===== src/rtl/redundancy_pkg.sv =====
// Shared definitions for the redundancy scanner.
//   ST_PLAIN/ST_RED/ST_HEAD : 2-bit table state codes
//   scan_state_t            : scanner FSM states
//   pack_addr()             : builds a {row,col} table address
package redundancy_pkg;

    localparam logic [1:0] ST_PLAIN = 2'b00;  // plain element
    localparam logic [1:0] ST_RED   = 2'b01;  // covered by an earlier row
    localparam logic [1:0] ST_HEAD  = 2'b10;  // head of a redundancy chain

    typedef enum logic [3:0] {
        S_IDLE,
        S_RD_SRC,
        S_RD_DEST,
        S_CMP,
        S_CH_RD,
        S_CH_ACC,
        S_EMIT,
        S_NEXT,
        S_DONE
    } scan_state_t;

    // Callers truncate the result to their own address width.
    function automatic logic [31:0] pack_addr(input logic [31:0] row,
                                              input logic [31:0] col,
                                              input int          col_w);
        return (row << col_w) | col;
    endfunction

endpackage


===== src/rtl/chain_walker.sv =====
// Pointer for walking a redundancy chain backwards, one row per step.
//   load/load_row/load_col : seed the pointer (cr,cc)
//   advance                : move the pointer to (nxt_row,nxt_col)
//   dist_vec/dist_except   : per-row column distance and no-neighbour flags
//   nxt_row/nxt_col        : candidate previous element (cr-1, cc+dist[cr-1])
//   blocked                : candidate column overflows or row pair has no link
//   at_row0                : pointer currently sits on row 0
module chain_walker
    import redundancy_pkg::*;
#(
    parameter int MAX_RSIZ   = 4,
    parameter int STEP_RANGE = 128,
    parameter int COL_WIDTH  = $clog2(STEP_RANGE),
    parameter int ROW_WIDTH  = $clog2(MAX_RSIZ)
) (
    input  logic                          clk,
    input  logic                          reset,
    input  logic                          load,
    input  logic [ROW_WIDTH-1:0]          load_row,
    input  logic [COL_WIDTH-1:0]          load_col,
    input  logic                          advance,
    input  logic [MAX_RSIZ*COL_WIDTH-1:0] dist_vec,
    input  logic [MAX_RSIZ-1:0]           dist_except,
    output logic [ROW_WIDTH-1:0]          nxt_row,
    output logic [COL_WIDTH-1:0]          nxt_col,
    output logic                          blocked,
    output logic                          at_row0
);

    logic [ROW_WIDTH-1:0] cr;
    logic [COL_WIDTH-1:0] cc;
    logic [COL_WIDTH:0]   sum;

    // When cr is 0 the row index wraps; the result is never used because the
    // scanner stops walking once row 0 is reached.
    assign nxt_row = cr - 1'b1;
    assign sum     = {1'b0, cc} + {1'b0, dist_vec[nxt_row*COL_WIDTH +: COL_WIDTH]};
    assign nxt_col = sum[COL_WIDTH-1:0];
    assign blocked = sum[COL_WIDTH] | dist_except[nxt_row];
    assign at_row0 = (cr == '0);

    always_ff @(posedge clk) begin
        if (reset) begin
            cr <= '0;
            cc <= '0;
        end else if (load) begin
            cr <= load_row;
            cc <= load_col;
        end else if (advance) begin
            cr <= nxt_row;
            cc <= nxt_col;
        end
    end

endmodule


===== src/rtl/redundancy_scanner.sv =====
// Scans a lowered-IFM tile row by row at a runtime column offset, compares
// each source element with its distance-shifted neighbour in the next row,
// walks redundancy chains backwards and emits one table-update beat per row.
//   start/abort/offset/rsiz         : scan control (offset/rsiz latched at start)
//   dist_except/dist_vec            : per-row neighbour distance info
//   rd_en/rd_addr/rd_word/rd_st/rd_mt : 1-cycle-latency table read port
//   wr_*/fl_valid/nr_valid          : update beat, valid/ready handshake
//   busy/done/red_cnt               : status
module redundancy_scanner
    import redundancy_pkg::*;
#(
    parameter int WORD_WIDTH = 8,
    parameter int MAX_RSIZ   = 4,
    parameter int STEP_RANGE = 128,
    parameter int COL_WIDTH  = $clog2(STEP_RANGE),
    parameter int ROW_WIDTH  = $clog2(MAX_RSIZ),
    parameter int RSIZ_WIDTH = $clog2(MAX_RSIZ+1),
    parameter int ITER_WIDTH = ROW_WIDTH + COL_WIDTH
) (
    input  logic                          clk,
    input  logic                          reset,
    input  logic                          start,
    input  logic                          abort,
    input  logic [COL_WIDTH-1:0]          offset,
    input  logic [RSIZ_WIDTH-1:0]         rsiz,
    input  logic [MAX_RSIZ-1:0]           dist_except,
    input  logic [MAX_RSIZ*COL_WIDTH-1:0] dist_vec,
    output logic                          rd_en,
    output logic [ITER_WIDTH-1:0]         rd_addr,
    input  logic [WORD_WIDTH-1:0]         rd_word,
    input  logic [1:0]                    rd_st,
    input  logic [STEP_RANGE-1:0]         rd_mt,
    output logic                          wr_valid,
    input  logic                          wr_ready,
    output logic [ITER_WIDTH-1:0]         wr_src_it,
    output logic [ITER_WIDTH-1:0]         wr_dest_it,
    output logic [STEP_RANGE-1:0]         wr_src_mt,
    output logic [1:0]                    wr_src_st,
    output logic [1:0]                    wr_dest_st,
    output logic                          fl_valid,
    output logic                          nr_valid,
    output logic                          busy,
    output logic                          done,
    output logic [RSIZ_WIDTH-1:0]         red_cnt
);

    scan_state_t           state;
    logic [ROW_WIDTH-1:0]  row;
    logic [COL_WIDTH-1:0]  off_q;
    logic [RSIZ_WIDTH-1:0] rsiz_q;
    logic                  dv_q;
    logic [WORD_WIDTH-1:0] src_word;
    logic [1:0]            src_st;

    logic [COL_WIDTH-1:0]  row_dist;
    logic [COL_WIDTH-1:0]  dest_col;
    logic [RSIZ_WIDTH-1:0] row_p1;
    logic                  dv_c;
    logic                  redc;

    logic [ROW_WIDTH-1:0]  w_nxt_row;
    logic [COL_WIDTH-1:0]  w_nxt_col;
    logic                  w_blocked;
    logic                  w_at_row0;

    function automatic logic [ITER_WIDTH-1:0] it_of(input logic [ROW_WIDTH-1:0] r,
                                                    input logic [COL_WIDTH-1:0] c);
        return ITER_WIDTH'(pack_addr(32'(r), 32'(c), COL_WIDTH));
    endfunction

    assign row_dist = dist_vec[row*COL_WIDTH +: COL_WIDTH];
    assign dest_col = off_q - row_dist;
    assign row_p1   = RSIZ_WIDTH'(row) + 1'b1;
    // Inputs of dv are stable across the row, so it is evaluated one state
    // early to let rd_en for the destination read come out of a register.
    assign dv_c     = !dist_except[row] && (row_dist <= off_q) && (row_p1 < rsiz_q);
    assign redc     = dv_q && (src_word == rd_word);

    // Seeded with (row,offset) during RD_SRC, so it is ready by CMP.
    chain_walker #(
        .MAX_RSIZ  (MAX_RSIZ),
        .STEP_RANGE(STEP_RANGE),
        .COL_WIDTH (COL_WIDTH),
        .ROW_WIDTH (ROW_WIDTH)
    ) u_walker (
        .clk        (clk),
        .reset      (reset),
        .load       (state == S_RD_SRC),
        .load_row   (row),
        .load_col   (off_q),
        .advance    ((state == S_CH_RD) && !w_blocked),
        .dist_vec   (dist_vec),
        .dist_except(dist_except),
        .nxt_row    (w_nxt_row),
        .nxt_col    (w_nxt_col),
        .blocked    (w_blocked),
        .at_row0    (w_at_row0)
    );

    always_ff @(posedge clk) begin
        if (reset) begin
            state      <= S_IDLE;
            row        <= '0;
            off_q      <= '0;
            rsiz_q     <= '0;
            dv_q       <= 1'b0;
            src_word   <= '0;
            src_st     <= '0;
            rd_en      <= 1'b0;
            rd_addr    <= '0;
            wr_valid   <= 1'b0;
            wr_src_it  <= '0;
            wr_dest_it <= '0;
            wr_src_mt  <= '0;
            wr_src_st  <= '0;
            wr_dest_st <= '0;
            fl_valid   <= 1'b0;
            nr_valid   <= 1'b0;
            busy       <= 1'b0;
            done       <= 1'b0;
            red_cnt    <= '0;
        end else if (abort) begin
            state    <= S_IDLE;
            rd_en    <= 1'b0;
            wr_valid <= 1'b0;
            busy     <= 1'b0;
            done     <= 1'b0;
        end else begin
            case (state)
                S_IDLE, S_DONE: begin
                    if (start) begin
                        off_q   <= offset;
                        rsiz_q  <= rsiz;
                        row     <= '0;
                        red_cnt <= '0;
                        if (rsiz == '0) begin
                            state <= S_DONE;
                            done  <= 1'b1;
                        end else begin
                            state   <= S_RD_SRC;
                            done    <= 1'b0;
                            busy    <= 1'b1;
                            rd_en   <= 1'b1;
                            rd_addr <= it_of('0, offset);
                        end
                    end
                end
                S_RD_SRC: begin
                    dv_q    <= dv_c;
                    rd_en   <= dv_c;
                    rd_addr <= it_of(row + 1'b1, dest_col);
                    state   <= S_RD_DEST;
                end
                S_RD_DEST: begin
                    src_word <= rd_word;
                    src_st   <= rd_st;
                    rd_en    <= 1'b0;
                    state    <= S_CMP;
                end
                S_CMP: begin
                    wr_src_it <= it_of(row, off_q);
                    if (redc) begin
                        wr_src_st  <= (src_st == ST_RED) ? ST_RED : ST_HEAD;
                        wr_dest_st <= ST_RED;
                        wr_dest_it <= it_of(row + 1'b1, dest_col);
                        wr_src_mt  <= (STEP_RANGE'(1) << off_q) | (STEP_RANGE'(1) << dest_col);
                        fl_valid   <= 1'b1;
                        nr_valid   <= 1'b0;
                        red_cnt    <= red_cnt + 1'b1;
                    end else begin
                        wr_src_st  <= src_st;
                        wr_dest_st <= dv_q ? rd_st : ST_PLAIN;
                        wr_dest_it <= '0;
                        wr_src_mt  <= STEP_RANGE'(1) << off_q;
                        fl_valid   <= 1'b0;
                        nr_valid   <= (src_st != ST_RED);
                    end
                    // An already-covered source extends an older chain: fold
                    // the mapping entries of its predecessors into this beat.
                    if (redc && src_st == ST_RED && row != '0) begin
                        state   <= S_CH_RD;
                        rd_en   <= !w_blocked;
                        rd_addr <= it_of(w_nxt_row, w_nxt_col);
                    end else begin
                        state    <= S_EMIT;
                        wr_valid <= 1'b1;
                    end
                end
                S_CH_RD: begin
                    rd_en <= 1'b0;
                    if (w_blocked) begin
                        state    <= S_EMIT;
                        wr_valid <= 1'b1;
                    end else begin
                        state <= S_CH_ACC;
                    end
                end
                S_CH_ACC: begin
                    wr_src_mt <= wr_src_mt | rd_mt;
                    if (rd_st == ST_HEAD || w_at_row0) begin
                        state    <= S_EMIT;
                        wr_valid <= 1'b1;
                    end else begin
                        state   <= S_CH_RD;
                        rd_en   <= !w_blocked;
                        rd_addr <= it_of(w_nxt_row, w_nxt_col);
                    end
                end
                S_EMIT: begin
                    if (wr_ready) begin
                        wr_valid <= 1'b0;
                        state    <= S_NEXT;
                    end
                end
                S_NEXT: begin
                    if (row_p1 == rsiz_q) begin
                        state <= S_DONE;
                        done  <= 1'b1;
                        busy  <= 1'b0;
                    end else begin
                        row     <= row + 1'b1;
                        state   <= S_RD_SRC;
                        rd_en   <= 1'b1;
                        rd_addr <= it_of(row + 1'b1, off_q);
                    end
                end
                default: state <= S_IDLE;
            endcase
        end
    end

endmodule


===== config.mk =====
export PLATFORM = ihp-sg13g2
export DESIGN_NAME = redundancy_scanner
export DESIGN_NICKNAME = d
export VERILOG_FILES = /design/src/rtl/redundancy_pkg.sv /design/src/rtl/chain_walker.sv /design/src/rtl/redundancy_scanner.sv
export SDC_FILE = /design/constraint.sdc
export NUM_CORES = 1
export LEC_CHECK = 0
export BUFFER_PORTS_ARGS = -buffer_cell sg13g2_buf_4
export CELL_PAD_IN_SITES_DETAIL_PLACEMENT = 2
export CELL_PAD_IN_SITES_GLOBAL_PLACEMENT = 2
export CORE_MARGIN = 22
export CORE_UTILIZATION = 35
export DETAILED_ROUTE_END_ITERATION = 12
export GPL_TIMING_DRIVEN = 0
export PLACE_DENSITY = 0.95
export REMOVE_ABC_BUFFERS = 1
export SLEW_MARGIN = 20
export SYNTH_ARGS = -nofsm -noshare
export SYNTH_HDL_FRONTEND = slang
export SYNTH_SLANG_ARGS = --single-unit

===== constraint.sdc =====
create_clock -name clk -period 3.1 [get_ports clk]
set_input_delay 0.93 -clock clk [delete_from_list [all_inputs] [get_ports clk]]
set_output_delay 0.93 -clock clk [all_outputs]
set_load 0.1 [all_outputs]

===== ihp-sg13g2_excerpts/config.mk =====
# Some lines of ihp-sg13g2/config.mk
# A value set with ?= is a default, which the design's own settings replace.
export DONT_USE_CELLS += \
sg13g2_lgcp_1 \
sg13g2_sighold \
sg13g2_slgcp_1 \
sg13g2_dfrbp_2
export IO_PLACER_V ?= Metal2
export IO_PLACER_H ?= Metal3
export CORE_MARGIN ?= 17.5
export PLACE_DENSITY ?= 0.65
export MIN_ROUTING_LAYER    ?= Metal2
export MAX_ROUTING_LAYER    ?= Metal5

===== ihp-sg13g2_excerpts/tech.lef =====
# Some lines of ihp-sg13g2/lef/sg13g2_tech.lef
LAYER Metal1
  TYPE ROUTING ;
  DIRECTION HORIZONTAL ;
  PITCH 0.42 ;
  WIDTH 0.16 ;
END Metal1
LAYER Metal2
  TYPE ROUTING ;
  DIRECTION VERTICAL ;
  PITCH 0.48 ;
  WIDTH 0.20 ;
END Metal2
LAYER Metal3
  TYPE ROUTING ;
  DIRECTION HORIZONTAL ;
  PITCH 0.42 ;
  WIDTH 0.20 ;
END Metal3
LAYER Metal4
  TYPE ROUTING ;
  DIRECTION VERTICAL ;
  PITCH 0.48 ;
  WIDTH 0.20 ;
END Metal4
LAYER Metal5
  TYPE ROUTING ;
  DIRECTION HORIZONTAL ;
  PITCH 0.42 ;
  WIDTH 0.20 ;
END Metal5
# Some lines of ihp-sg13g2/lef/sg13g2_stdcell.lef
SITE CoreSite
  CLASS CORE ;
  SIZE 0.48 BY 3.78 ;
END CoreSite

===== ihp-sg13g2_excerpts/setRC.tcl =====
# Some lines of ihp-sg13g2/setRC.tcl
# kohm/um and pF/um, for estimates until the routed wires are extracted.
set_layer_rc -layer Metal2 -resistance 2.53519E-03 -capacitance 1.69121E-04
set_layer_rc -layer Metal3 -resistance 1.54329E-03 -capacitance 1.82832E-04
set_layer_rc -layer Metal4 -resistance 6.31424E-04 -capacitance 1.66454E-04
set_layer_rc -layer Metal5 -resistance 6.84051E-04 -capacitance 8.57431E-05
set_wire_rc -signal -resistance 2.07259E-03 -capacitance 1.73072E-04
set_wire_rc -clock -resistance 2.48603E-03 -capacitance 1.44812E-04

===== ihp-sg13g2_excerpts/cells.lib =====
/* An excerpt, not the whole library; the values are those that the flow read. It holds, for a
   selection of cell families, the type with the most instances after synthesis (run 1). Some cells
   of the worst setup path after synthesis (run 1) are included. Some of that path's arcs have their
   delay table, in full. Of an arc's conditions, only those that set its delay on the path are kept.
   Other cells, attributes and tables are omitted. */
/* ihp-sg13g2/lib/sg13g2_stdcell_typ_1p20V_25C.lib */
library (sg13g2_stdcell_typ_1p20V_25C) {
  delay_model : table_lookup;
  capacitive_load_unit (1,pf);
  leakage_power_unit : "1pW";
  time_unit : "1ns";
  voltage_unit : "1V";
  nom_temperature : 25;
  nom_voltage : 1.2;
  operating_conditions (sg13g2_stdcell_typ_1p20V_25C) {
    process : 1;
    temperature : 25;
    voltage : 1.2;
  }
  lu_table_template (TIMING_DELAY_7x7ds1) {
    variable_1 : input_net_transition;
    variable_2 : total_output_net_capacitance;
  }
  cell (sg13g2_a21oi_1) {
    area : 9.072;
    cell_leakage_power : 114.477;
    pin (Y) {
      direction : "output";
      function : "!((A1*A2)+B1)";
    }
    pin (A1) {
      direction : "input";
      capacitance : 0.00301392;
    }
    pin (A2) {
      direction : "input";
      capacitance : 0.00304949;
    }
    pin (B1) {
      direction : "input";
      capacitance : 0.00287829;
    }
  }
  cell (sg13g2_a221oi_1) {
    area : 14.5152;
    pin (Y) {
      direction : "output";
      function : "!((A1*A2)+(B1*B2)+C1)";
      timing () {
        related_pin : "B2";
        timing_sense : negative_unate;
        timing_type : combinational;
        when : "(A1 * !A2 * B1 * !C1)";
        cell_rise (TIMING_DELAY_7x7ds1) {
          index_1 ("0.0186, 0.0966, 0.174, 0.3294, 0.6408, 1.263, 2.5074");
          index_2 ("0.001, 0.0234, 0.039, 0.0648, 0.108, 0.18, 0.3");
          values ( \
            "0.107336, 0.3069, 0.444153, 0.670791, 1.05023, 1.68157, 2.73412", \
            "0.136267, 0.33759, 0.475176, 0.70241, 1.08132, 1.71433, 2.76564", \
            "0.157489, 0.364341, 0.502094, 0.729024, 1.10886, 1.74051, 2.79396", \
            "0.190059, 0.415989, 0.55627, 0.784059, 1.16386, 1.79589, 2.8489", \
            "0.23475, 0.5061, 0.657984, 0.894278, 1.27707, 1.90975, 2.9628", \
            "0.292029, 0.639331, 0.81966, 1.08393, 1.48967, 2.13348, 3.18669", \
            "0.375875, 0.83052, 1.06028, 1.38107, 1.84952, 2.54799, 3.6347" \
          );
        }
      }
    }
    pin (A1) {
      direction : "input";
      capacitance : 0.00296655;
    }
    pin (A2) {
      direction : "input";
      capacitance : 0.00300247;
    }
    pin (B1) {
      direction : "input";
      capacitance : 0.00292453;
    }
    pin (B2) {
      direction : "input";
      capacitance : 0.00302059;
    }
    pin (C1) {
      direction : "input";
      capacitance : 0.0028559;
    }
  }
  cell (sg13g2_buf_4) {
    area : 14.5152;
    pin (X) {
      direction : "output";
      function : "A";
      timing () {
        related_pin : "A";
        timing_sense : positive_unate;
        timing_type : combinational;
        cell_fall (TIMING_DELAY_7x7ds1) {
          index_1 ("0.0186, 0.0966, 0.174, 0.3294, 0.6408, 1.263, 2.5074");
          index_2 ("0.001, 0.0936, 0.156, 0.2592, 0.432, 0.72, 1.2");
          values ( \
            "0.0624446, 0.126646, 0.162059, 0.219971, 0.3164, 0.47678, 0.744084", \
            "0.0998451, 0.165055, 0.200625, 0.258456, 0.354944, 0.515315, 0.782426", \
            "0.124525, 0.191821, 0.227359, 0.285247, 0.381483, 0.541902, 0.809068", \
            "0.159644, 0.231784, 0.267445, 0.325087, 0.421314, 0.581694, 0.848629", \
            "0.206049, 0.287523, 0.324136, 0.381138, 0.476863, 0.636349, 0.903047", \
            "0.260422, 0.356317, 0.393672, 0.451581, 0.546171, 0.704788, 0.970741", \
            "0.316414, 0.433542, 0.476436, 0.536923, 0.632485, 0.792146, 1.05667" \
          );
        }
      }
    }
    pin (A) {
      direction : "input";
      capacitance : 0.00370215;
    }
  }
  cell (sg13g2_dfrbpq_1) {
    area : 48.9888;
    cell_leakage_power : 510.516;
    pin (Q) {
      direction : "output";
      function : "IQ";
    }
    pin (CLK) {
      direction : "input";
      capacitance : 0.00276968;
    }
    pin (D) {
      direction : "input";
      capacitance : 0.00141962;
    }
    pin (RESET_B) {
      direction : "input";
      capacitance : 0.00508666;
    }
    ff (IQ,IQN) {
      clear : "RESET_B'";
      clocked_on : "CLK";
      next_state : "D";
    }
  }
  cell (sg13g2_o21ai_1) {
    area : 9.072;
    cell_leakage_power : 126.64;
    pin (Y) {
      direction : "output";
      function : "!((A1+A2)*B1)";
    }
    pin (A1) {
      direction : "input";
      capacitance : 0.00337155;
    }
    pin (A2) {
      direction : "input";
      capacitance : 0.0033406;
    }
    pin (B1) {
      direction : "input";
      capacitance : 0.00320963;
    }
  }
}

# Use of the excerpt's cells after synthesis (run 1)
[synth_cell_usage] cell_type="o21ai_1" n=245 total_area_um2=2222.6
[synth_cell_usage] cell_type="a21oi_1" n=229 total_area_um2=2077.5
[synth_cell_usage] cell_type="dfrbpq_1" n=204 total_area_um2=9993.7
[synth_cell_usage] cell_type="a221oi_1" n=76 total_area_um2=1103.2
[synth_cell_usage] cell_type="buf_4" n=17 total_area_um2=246.8
[synth_cell_usage] cell_type="other types (28)" n=1052 total_area_um2=9873.0
[synth_cell_usage] cell_type="total" n=1823 total_area_um2=25516.8

# Cell delays on the worst setup path before layout (run 1)
# Ideal clock, no wire load.
[synth_launch] path_type="input -> register" port_arrival_ns=0.9300
[synth_arcs] cell_type="mux4_1" pins="A3 to X" edge_in_out="fall to fall" input_transition_ns=0.0000 fanout=1 load_pF=0.0036 cell_delay_ns=0.1736
[synth_arcs] cell_type="buf_4" pins="A to X" edge_in_out="fall to fall" input_transition_ns=0.0402 fanout=5 load_pF=0.0171 cell_delay_ns=0.0840
[synth_arcs] cell_type="a22oi_1" pins="B1 to Y" edge_in_out="fall to rise" input_transition_ns=0.0288 fanout=1 load_pF=0.0039 cell_delay_ns=0.0780
[synth_arcs] cell_type="buf_4" pins="A to X" edge_in_out="rise to rise" input_transition_ns=0.0739 fanout=8 load_pF=0.0259 cell_delay_ns=0.1210
[synth_arcs] cell_type="a21oi_2" pins="B1 to Y" edge_in_out="rise to fall" input_transition_ns=0.0447 fanout=2 load_pF=0.0066 cell_delay_ns=0.0342
[synth_arcs] cell_type="o21ai_1" pins="A1 to Y" edge_in_out="fall to rise" input_transition_ns=0.0506 fanout=1 load_pF=0.0027 cell_delay_ns=0.0903
[synth_arcs] cell_type="buf_2" pins="A to X" edge_in_out="rise to rise" input_transition_ns=0.0703 fanout=4 load_pF=0.0179 cell_delay_ns=0.1070
[synth_arcs] cell_type="xnor2_1" pins="B to Y" edge_in_out="rise to rise" input_transition_ns=0.0494 fanout=5 load_pF=0.0173 cell_delay_ns=0.1574
[synth_arcs] cell_type="a221oi_1" pins="A1 to Y" edge_in_out="rise to fall" input_transition_ns=0.1737 fanout=1 load_pF=0.0036 cell_delay_ns=0.1253
[synth_arcs] cell_type="buf_4" pins="A to X" edge_in_out="fall to fall" input_transition_ns=0.0962 fanout=5 load_pF=0.0301 cell_delay_ns=0.1201
[synth_arcs] cell_type="buf_8" pins="A to X" edge_in_out="fall to fall" input_transition_ns=0.0397 fanout=10 load_pF=0.0239 cell_delay_ns=0.0812
[synth_arcs] cell_type="or4_1" pins="C to X" edge_in_out="fall to fall" input_transition_ns=0.0252 fanout=1 load_pF=0.0030 cell_delay_ns=0.1760
[synth_arcs] cell_type="a221oi_1" pins="B2 to Y" edge_in_out="fall to rise" input_transition_ns=0.0420 fanout=1 load_pF=0.0014 cell_delay_ns=0.1197
[synth_capture] t_arrival_ns=2.3976 required_ns=2.9619 slack_ns=0.5642

==> run_results.csv, run 1 <==
group,metric,value,unit
place,port_buffers,352,
drt,ant_nets,0,
clocking,path_clk_slew,0.03,ns
run_status,violations,"negative setup slack",
place,placed_cell_area,0.0316,mm^2
timing,timing.final.crit_period,3.14,ns
global_route,grt_pass1_wl,155000,um
drt,firstDrtPassIters,5,
drt,routedWlPerCell,46.5,um
floorplanning,initial_utilization,35.2,%
yosys,netlist_area,0.0255,mm^2
global_route,antenna_found_initial,0,
yosys,ys_seq_area_share,39.2,%
global_route,grt_overflow,0,
clocking,numCtsBuffers,31,
place,globalplace.congestion,0.581,
final_layout,design_area,0.0333,mm^2
yosys,yosysMostFrequentCell,"o21ai_1",
clocking,cts.sinks,204,
critical_path,startpoint,"dist_vec[22]",
timing,fmax,319,MHz
critical_path,crit_fanout,8,
global_route,grt_max_degree,9,
clocking,cts_tree,"built",
final_layout,fin_nets,2590,
timing,finalSetupTns,-0.0822,ns
yosys,synth_top_cell_area_share,39.2,%
timing,finalCritPeriodShare,101,%
yosys,postSynthAreaPerCell,14.0,um^2
drt,drt-initial-drc-count,1422,
global_route,grt_pass1_vias,16900,
yosys,synthTopCellsByArea,"dfrbpq_1, o21ai_1, a21oi_1, buf_1, or4_1",
timing,final.setup.worst_slack,-0.0355,ns
run_status,outcome,"complete, but fails checks",
critical_path,crit_type,"input pin to flip-flop",
floorplanning,rows,71,
clocking,cts_buffer_depth,3,
floorplanning,core_area,0.0724,mm^2
flow_run,drv_cap,0,
timing,fin_hold_ws,0.256,ns
floorplanning,dieArea,0.0986,mm^2
drt,drc,0,
critical_path,cp-start-kind,"input pin",
power,ir_drop,9.74,mV
timing,max_slew_margin,64.5,%
critical_path,end_kind,"flip-flop",
clocking,clockRootBuffer,"buf_8",
power,power.static_leakage,2.60,uW
yosys,synth_seq_cells,204,
critical_path,crit_path_end,"wr_src_mt[33]",
drt,vias_per_cell,7.05,
yosys,synth_largest_area_cell,"dfrbpq_1",
hold_path,hold_class,"flip-flop to flip-flop",
clocking,h-tree-depth,2,
yosys,syn_inst,1823,
drt,vias,17000,
drt,totalWireLength,112000,um
timing,tightest_slew,0.890,ns
place,hpwl,86300,um
floorplanning,num_tap_cells,0,
final_layout,diodes,0,
critical_path,r2r_end,"wr_src_mt[33]",
critical_path,critPathRequiredTime,3.26,ns
timing,setup_viol,7,
critical_path,worstPathArrival,3.29,ns
timing,drv_fanout,0,
yosys,synth.yosys.warnings,1,
critical_path,r2r_cells,14,
floorplanning,ios,353,
place,place_ws,-0.749,ns
floorplanning,die_w,314,um
critical_path,r2r_start,"row[0]",
timing,hold_violations,0,
yosys,synth_cell_types,33,
timing,fin_skew,0.0191,ns
final_layout,utilization,45.9,%
timing,finalMaxSlewViolations,0,
power,p_per_area,202,mW/mm^2
global_route,grt_util_all_layers,14.3,%
yosys,ys.flop_type,"dfrbpq_1",
clocking,clk_latency,0.33,ns
yosys,netlist_top_cells_count,"o21ai_1, a21oi_1, dfrbpq_1",
critical_path,r2r_slack,0.08,ns
timing,rsz0062_at_grt,"yes",
final_layout,drive_above_1_share,17.3,%
final_layout,area_delta_synth_final,30.3,%
clocking,hold_buffers,0,
floorplanning,die_h,314,um
[cell usage in the layout, fill, tap and decap left out]
cell,n
nor2_2,2
tiehi,204
nand2b_1,65
nand3_1,25
mux2_1,7
xnor2_1,24
nor3_1,68
a221oi_1,76
nand2_1,146
nor2b_1,14
buf_2,17
buf_16,28
nand3b_1,5
buf_1,224
and3_1,5
a21oi_1,228
and4_1,2
nor2_1,75
nor4_1,5
or2_1,46
nand4_1,6
dfrbpq_2,3
xor2_1,12
a22oi_1,25
or3_1,8
buf_8,5
a21oi_2,2
o21ai_1,245
inv_4,1
inv_1,121
and2_1,22
mux4_1,15
dfrbpq_1,201
or4_1,91
a21o_1,24
buf_4,359
[worst max-delay path, stage by stage]
cell,delay [ns]
buf_4,0.06
mux4_1,0.30
o21ai_1,0.24
buf_1,0.13
a21oi_2,0.08
o21ai_1,0.10
buf_2,0.13
xnor2_1,0.21
a221oi_1,0.18
buf_4,0.15
buf_2,0.16
buf_2,0.17
or4_1,0.21
a221oi_1,0.21
[per-stage QoR]
| step | total power (uW) | cells |
|---|---|---|
| floorplan | 3950 | 1772 |
| global placement | 4270 | 2124 |
| detailed placement | 4360 | 2354 |
| CTS | 6660 | 2399 |
| global route | 6840 | 2406 |
| finish | 6720 | 2406 |
[state kept, by name, summed over array words and instances (netlist names), 2 cells and up]
signal and count:
off_q 7, rd_addr 9, red_cnt 3, row 2
rsiz_q 3, src_st 2, src_word 8, state 4
u_walker.cc 7, u_walker.cr 2, wr_dest_it 9, wr_dest_st 2
wr_src_it 9, wr_src_mt 128, wr_src_st 2
[what timing repair did]
item,CTS,global route
setup buffers,13,9
endpoints found under the hold margin,0,0
setup endpoints to repair,134,115
resized for setup,14,17
pin swaps,5,8
[how the worst min path moves through the flow]
stage                startpoint     endpoint  slack, ns  cells past startpoint
floorplan           src_word[0]  src_word[0]       0.29                      2
global placement       wr_valid     wr_valid       0.29                      2
CTS                    state[3]     state[2]       0.27                      1
global route           state[3]     state[2]       0.28                      1
detailed placement     state[3]     state[2]       0.26                      1
finish                 state[3]     state[2]       0.26                      1
[kinds of logic after synthesis]
logic type                Yosys count  synth area share (%)
AOI/OAI and AO/OA                 600                  23.5
and+or+nand+nor                   585                  21.5
buffers and inverters             375                  11.0
DFF                               204                  39.2
xor gates and xnor gates           36                  2.05
muxes                              22                  2.74
other                               1                0.0284
[where the power goes]
part           switching (uW)  internal (uW)
clock                     901           1430
combinational             512            261
sequential               16.2           3600
total                    1430           5280
[layout make-up]
type | instances | area (um^2)
sequential | 204 | 10000
fill | 4808 | 39100
timing repair buffer | 600 | 6990
inverter | 121 | 659
tie | 204 | 1480
multi-input combinational | 1243 | 12700
clock inverter | 1 | 10.9
clock buffer | 33 | 1390
[per-layer routing]
layer / up-vias / routed length [um] / GRT usage (%)
Metal5: - / 336 / 0.0938
Metal4: 23 / 8650 / 1.83
Metal3: 965 / 48400 / 21.5
Metal2: 8501 / 54500 / 35.2
Metal1: 7485 / - / -
No activity file was read; power rests on OpenSTA's default activity.
==> run 2: changes to the inputs <==
PLACE_DENSITY = unset   (was 0.95)
PLACE_DENSITY_LB_ADDON = 0.1   (was unset)
==> run 2 against run 1 <==
Against the previous run:
- non-clock buffer count shrank 14
- flip-flop and latch count is the same
- via count shrank 9.4%
- highest routed layer unchanged
- sequential share of layout area grew 0.094 points
- critical path type unchanged
- the flow now finishes without violations
- largest power group unchanged
- critical endpoint is now wr_src_mt[82]
==> run_results.csv, run 2 (synthesized netlist as in run 1, its figures left out) <==
group,metric,value,unit
drt,drt-initial-drc-count,967,
critical_path,crit_path_frequent_cell,"buf_1",
floorplanning,die_w,314,um
global_route,use_metal3,20.3,%
global_route,use_metal2,32.6,%
drt,routedWlPerCell,42.2,um
final_layout,area_delta_synth_final,29.8,%
critical_path,critPathRequiredTime,3.28,ns
drt,drc,0,
timing,hold_violations,0,
final_layout,diodes,0,
final_layout,fin_nets,2576,
timing,finalMaxSlewViolations,0,
place,place_ws,-0.838,ns
power,p_per_area,201,mW/mm^2
drt,totalWireLength,101000,um
critical_path,crit_fanout,8,
timing,tightest_slew,0.857,ns
place,globalplace.congestion,0.569,
timing,final.setup.worst_slack,0.125,ns
clocking,cts.sinks,204,
power,ir_drop,6.41,mV
critical_path,slowest_delay,0.28,ns
clocking,h-tree-depth,2,
drt,firstDrtPassIters,5,
floorplanning,core_area,0.0724,mm^2
critical_path,crit_chain,"buf_4 > mux4_1 > o21ai_1 > a21o_1 > a22oi_1 > nor2_2 > xnor2_1 > buf_1 > buf_1 > or2_1 > buf_1 > buf_1 > o21ai_1",
timing,drv_fanout,0,
power,power.static_leakage,2.59,uW
critical_path,end_kind,"flip-flop",
run_status,outcome,"complete, no violations",
clocking,clk_latency,0.32,ns
floorplanning,rows,71,
final_layout,drive_above_1_share,17.3,%
clocking,cts_buffer_depth,3,
timing,rsz0062_at_grt,"no",
clocking,path_clk_slew,0.03,ns
floorplanning,num_tap_cells,0,
global_route,grt_pass1_vias,16300,
critical_path,critical-path-top-delay-family,"buffers and inverters",
critical_path,cp-start-kind,"input pin",
timing,timing.final.crit_period,2.98,ns
clocking,clockRootBuffer,"buf_8",
hold_path,hold_class,"flip-flop to flip-flop",
flow_run,drv_cap,0,
timing,max_slew_margin,65.8,%
timing,setup_viol,0,
final_layout,fillCellCount,4868,
global_route,grt_overflow,0,
final_layout,final_cell_mix,"buf_4, o21ai_1, a21oi_1",
critical_path,slowest_stage,"mux4_1",
timing,fmax,336,MHz
floorplanning,initial_utilization,35.2,%
critical_path,crit_type,"input pin to flip-flop",
global_route,grtUsagemetal4,0.573,%
place,placedCellCount,2349,
timing,fin_skew,0.0205,ns
critical_path,critPathBufInv,5,
drt,vias_per_cell,6.43,
global_route,grt_max_degree,9,
global_route,antenna_found_initial,1,
timing,finalCritPeriodShare,96.0,%
global_route,grt_pass1_wl,143000,um
place,port_buffers,352,
clocking,cts_tree,"built",
final_layout,final-instance-count-excl-fill,2392,
floorplanning,dieArea,0.0986,mm^2
place,hpwl,80600,um
floorplanning,ios,353,
global_route,grt_busiest_layer,"Metal2",
final_layout,final_common_cell,"buf_4",
drt,vias,15400,
drt,ant_nets,0,
final_layout,top_register,"wr_src_mt",
floorplanning,die_h,314,um
global_route,grt_util_all_layers,13.0,%
final_layout,largest_reg_flops,128,
clocking,numCtsBuffers,31,
critical_path,worstPathArrival,3.15,ns
run 2: cell types whose count changed in the layout (fill, tap and decap cells not counted), sizes merged:
cell,change
buf,-14
run 2: worst paths after layout:
kind	slack (ns)	endpoint	cells after the start	from
worst max-delay path	0.12	wr_src_mt[82]	13	dist_vec[22]
worst min-delay path	0.30	done	2	done
worst max register to register	0.16	wr_src_mt[82]	14	row[1]
worst min register to register	0.30	done	2	done
run 2: report_power, final:
part           internal [uW]  switching, uW  total (uW)
Sequential              3600           13.2        3610
Combinational            253            476         729
Clock                   1430            885        2310
Total                   5280           1370        6650
run 2: final cells by class:
type | instances | area (um^2) | area share (%)
inverter | 121 | 659 | 1.99
sequential | 204 | 9990 | 30.2
clock inverter | 1 | 10.9 | 0.0329
multi-input combinational | 1243 | 12700 | 38.4
tie | 204 | 1480 | 4.47
timing repair buffer | 586 | 6870 | 20.7
clock buffer | 33 | 1390 | 4.19
run 2: worst register-to-register path: cells and delay by family, from the launching register on:
family,cells,stage delay [ns]
mux,1,0.34
flops,1,0.35
simple gates,2,0.26
xor+xnor,1,0.13
compound gates,4,0.47
buf+inv,6,1.25
run 2: stage by stage:
step	hold WS [ns]	instance area (um^2)	utilization [%]	setup TNS [ns]	total power [uW]
2_1_floorplan	0.287	24800	-	-1067.20	3950
3_3_place_gp	0.289	30000	41.4	-2709.04	4290
3_5_place_dp	0.295	31600	43.6	-47.27	4350
4_1_cts	0.303	33100	45.7	0	6640
5_1_grt	0.320	33100	45.8	0	6810
6_report	0.300	33100	45.8	0	6650
run 2: per-layer routing:
layer   part of all wire (%)  wire (um)
Metal2                    53      53600
Metal3                    44      44300
Metal4                   3.0       3020
Metal5                0.0020          2
run 2: timing repair:
item,4_1_cts,5_1_grt
setup buffers,7,4
endpoints found under the setup margin,131,78
pin swaps,5,3
resized for setup,13,10
hold buffers,0,0
hold endpoints to repair,0,0
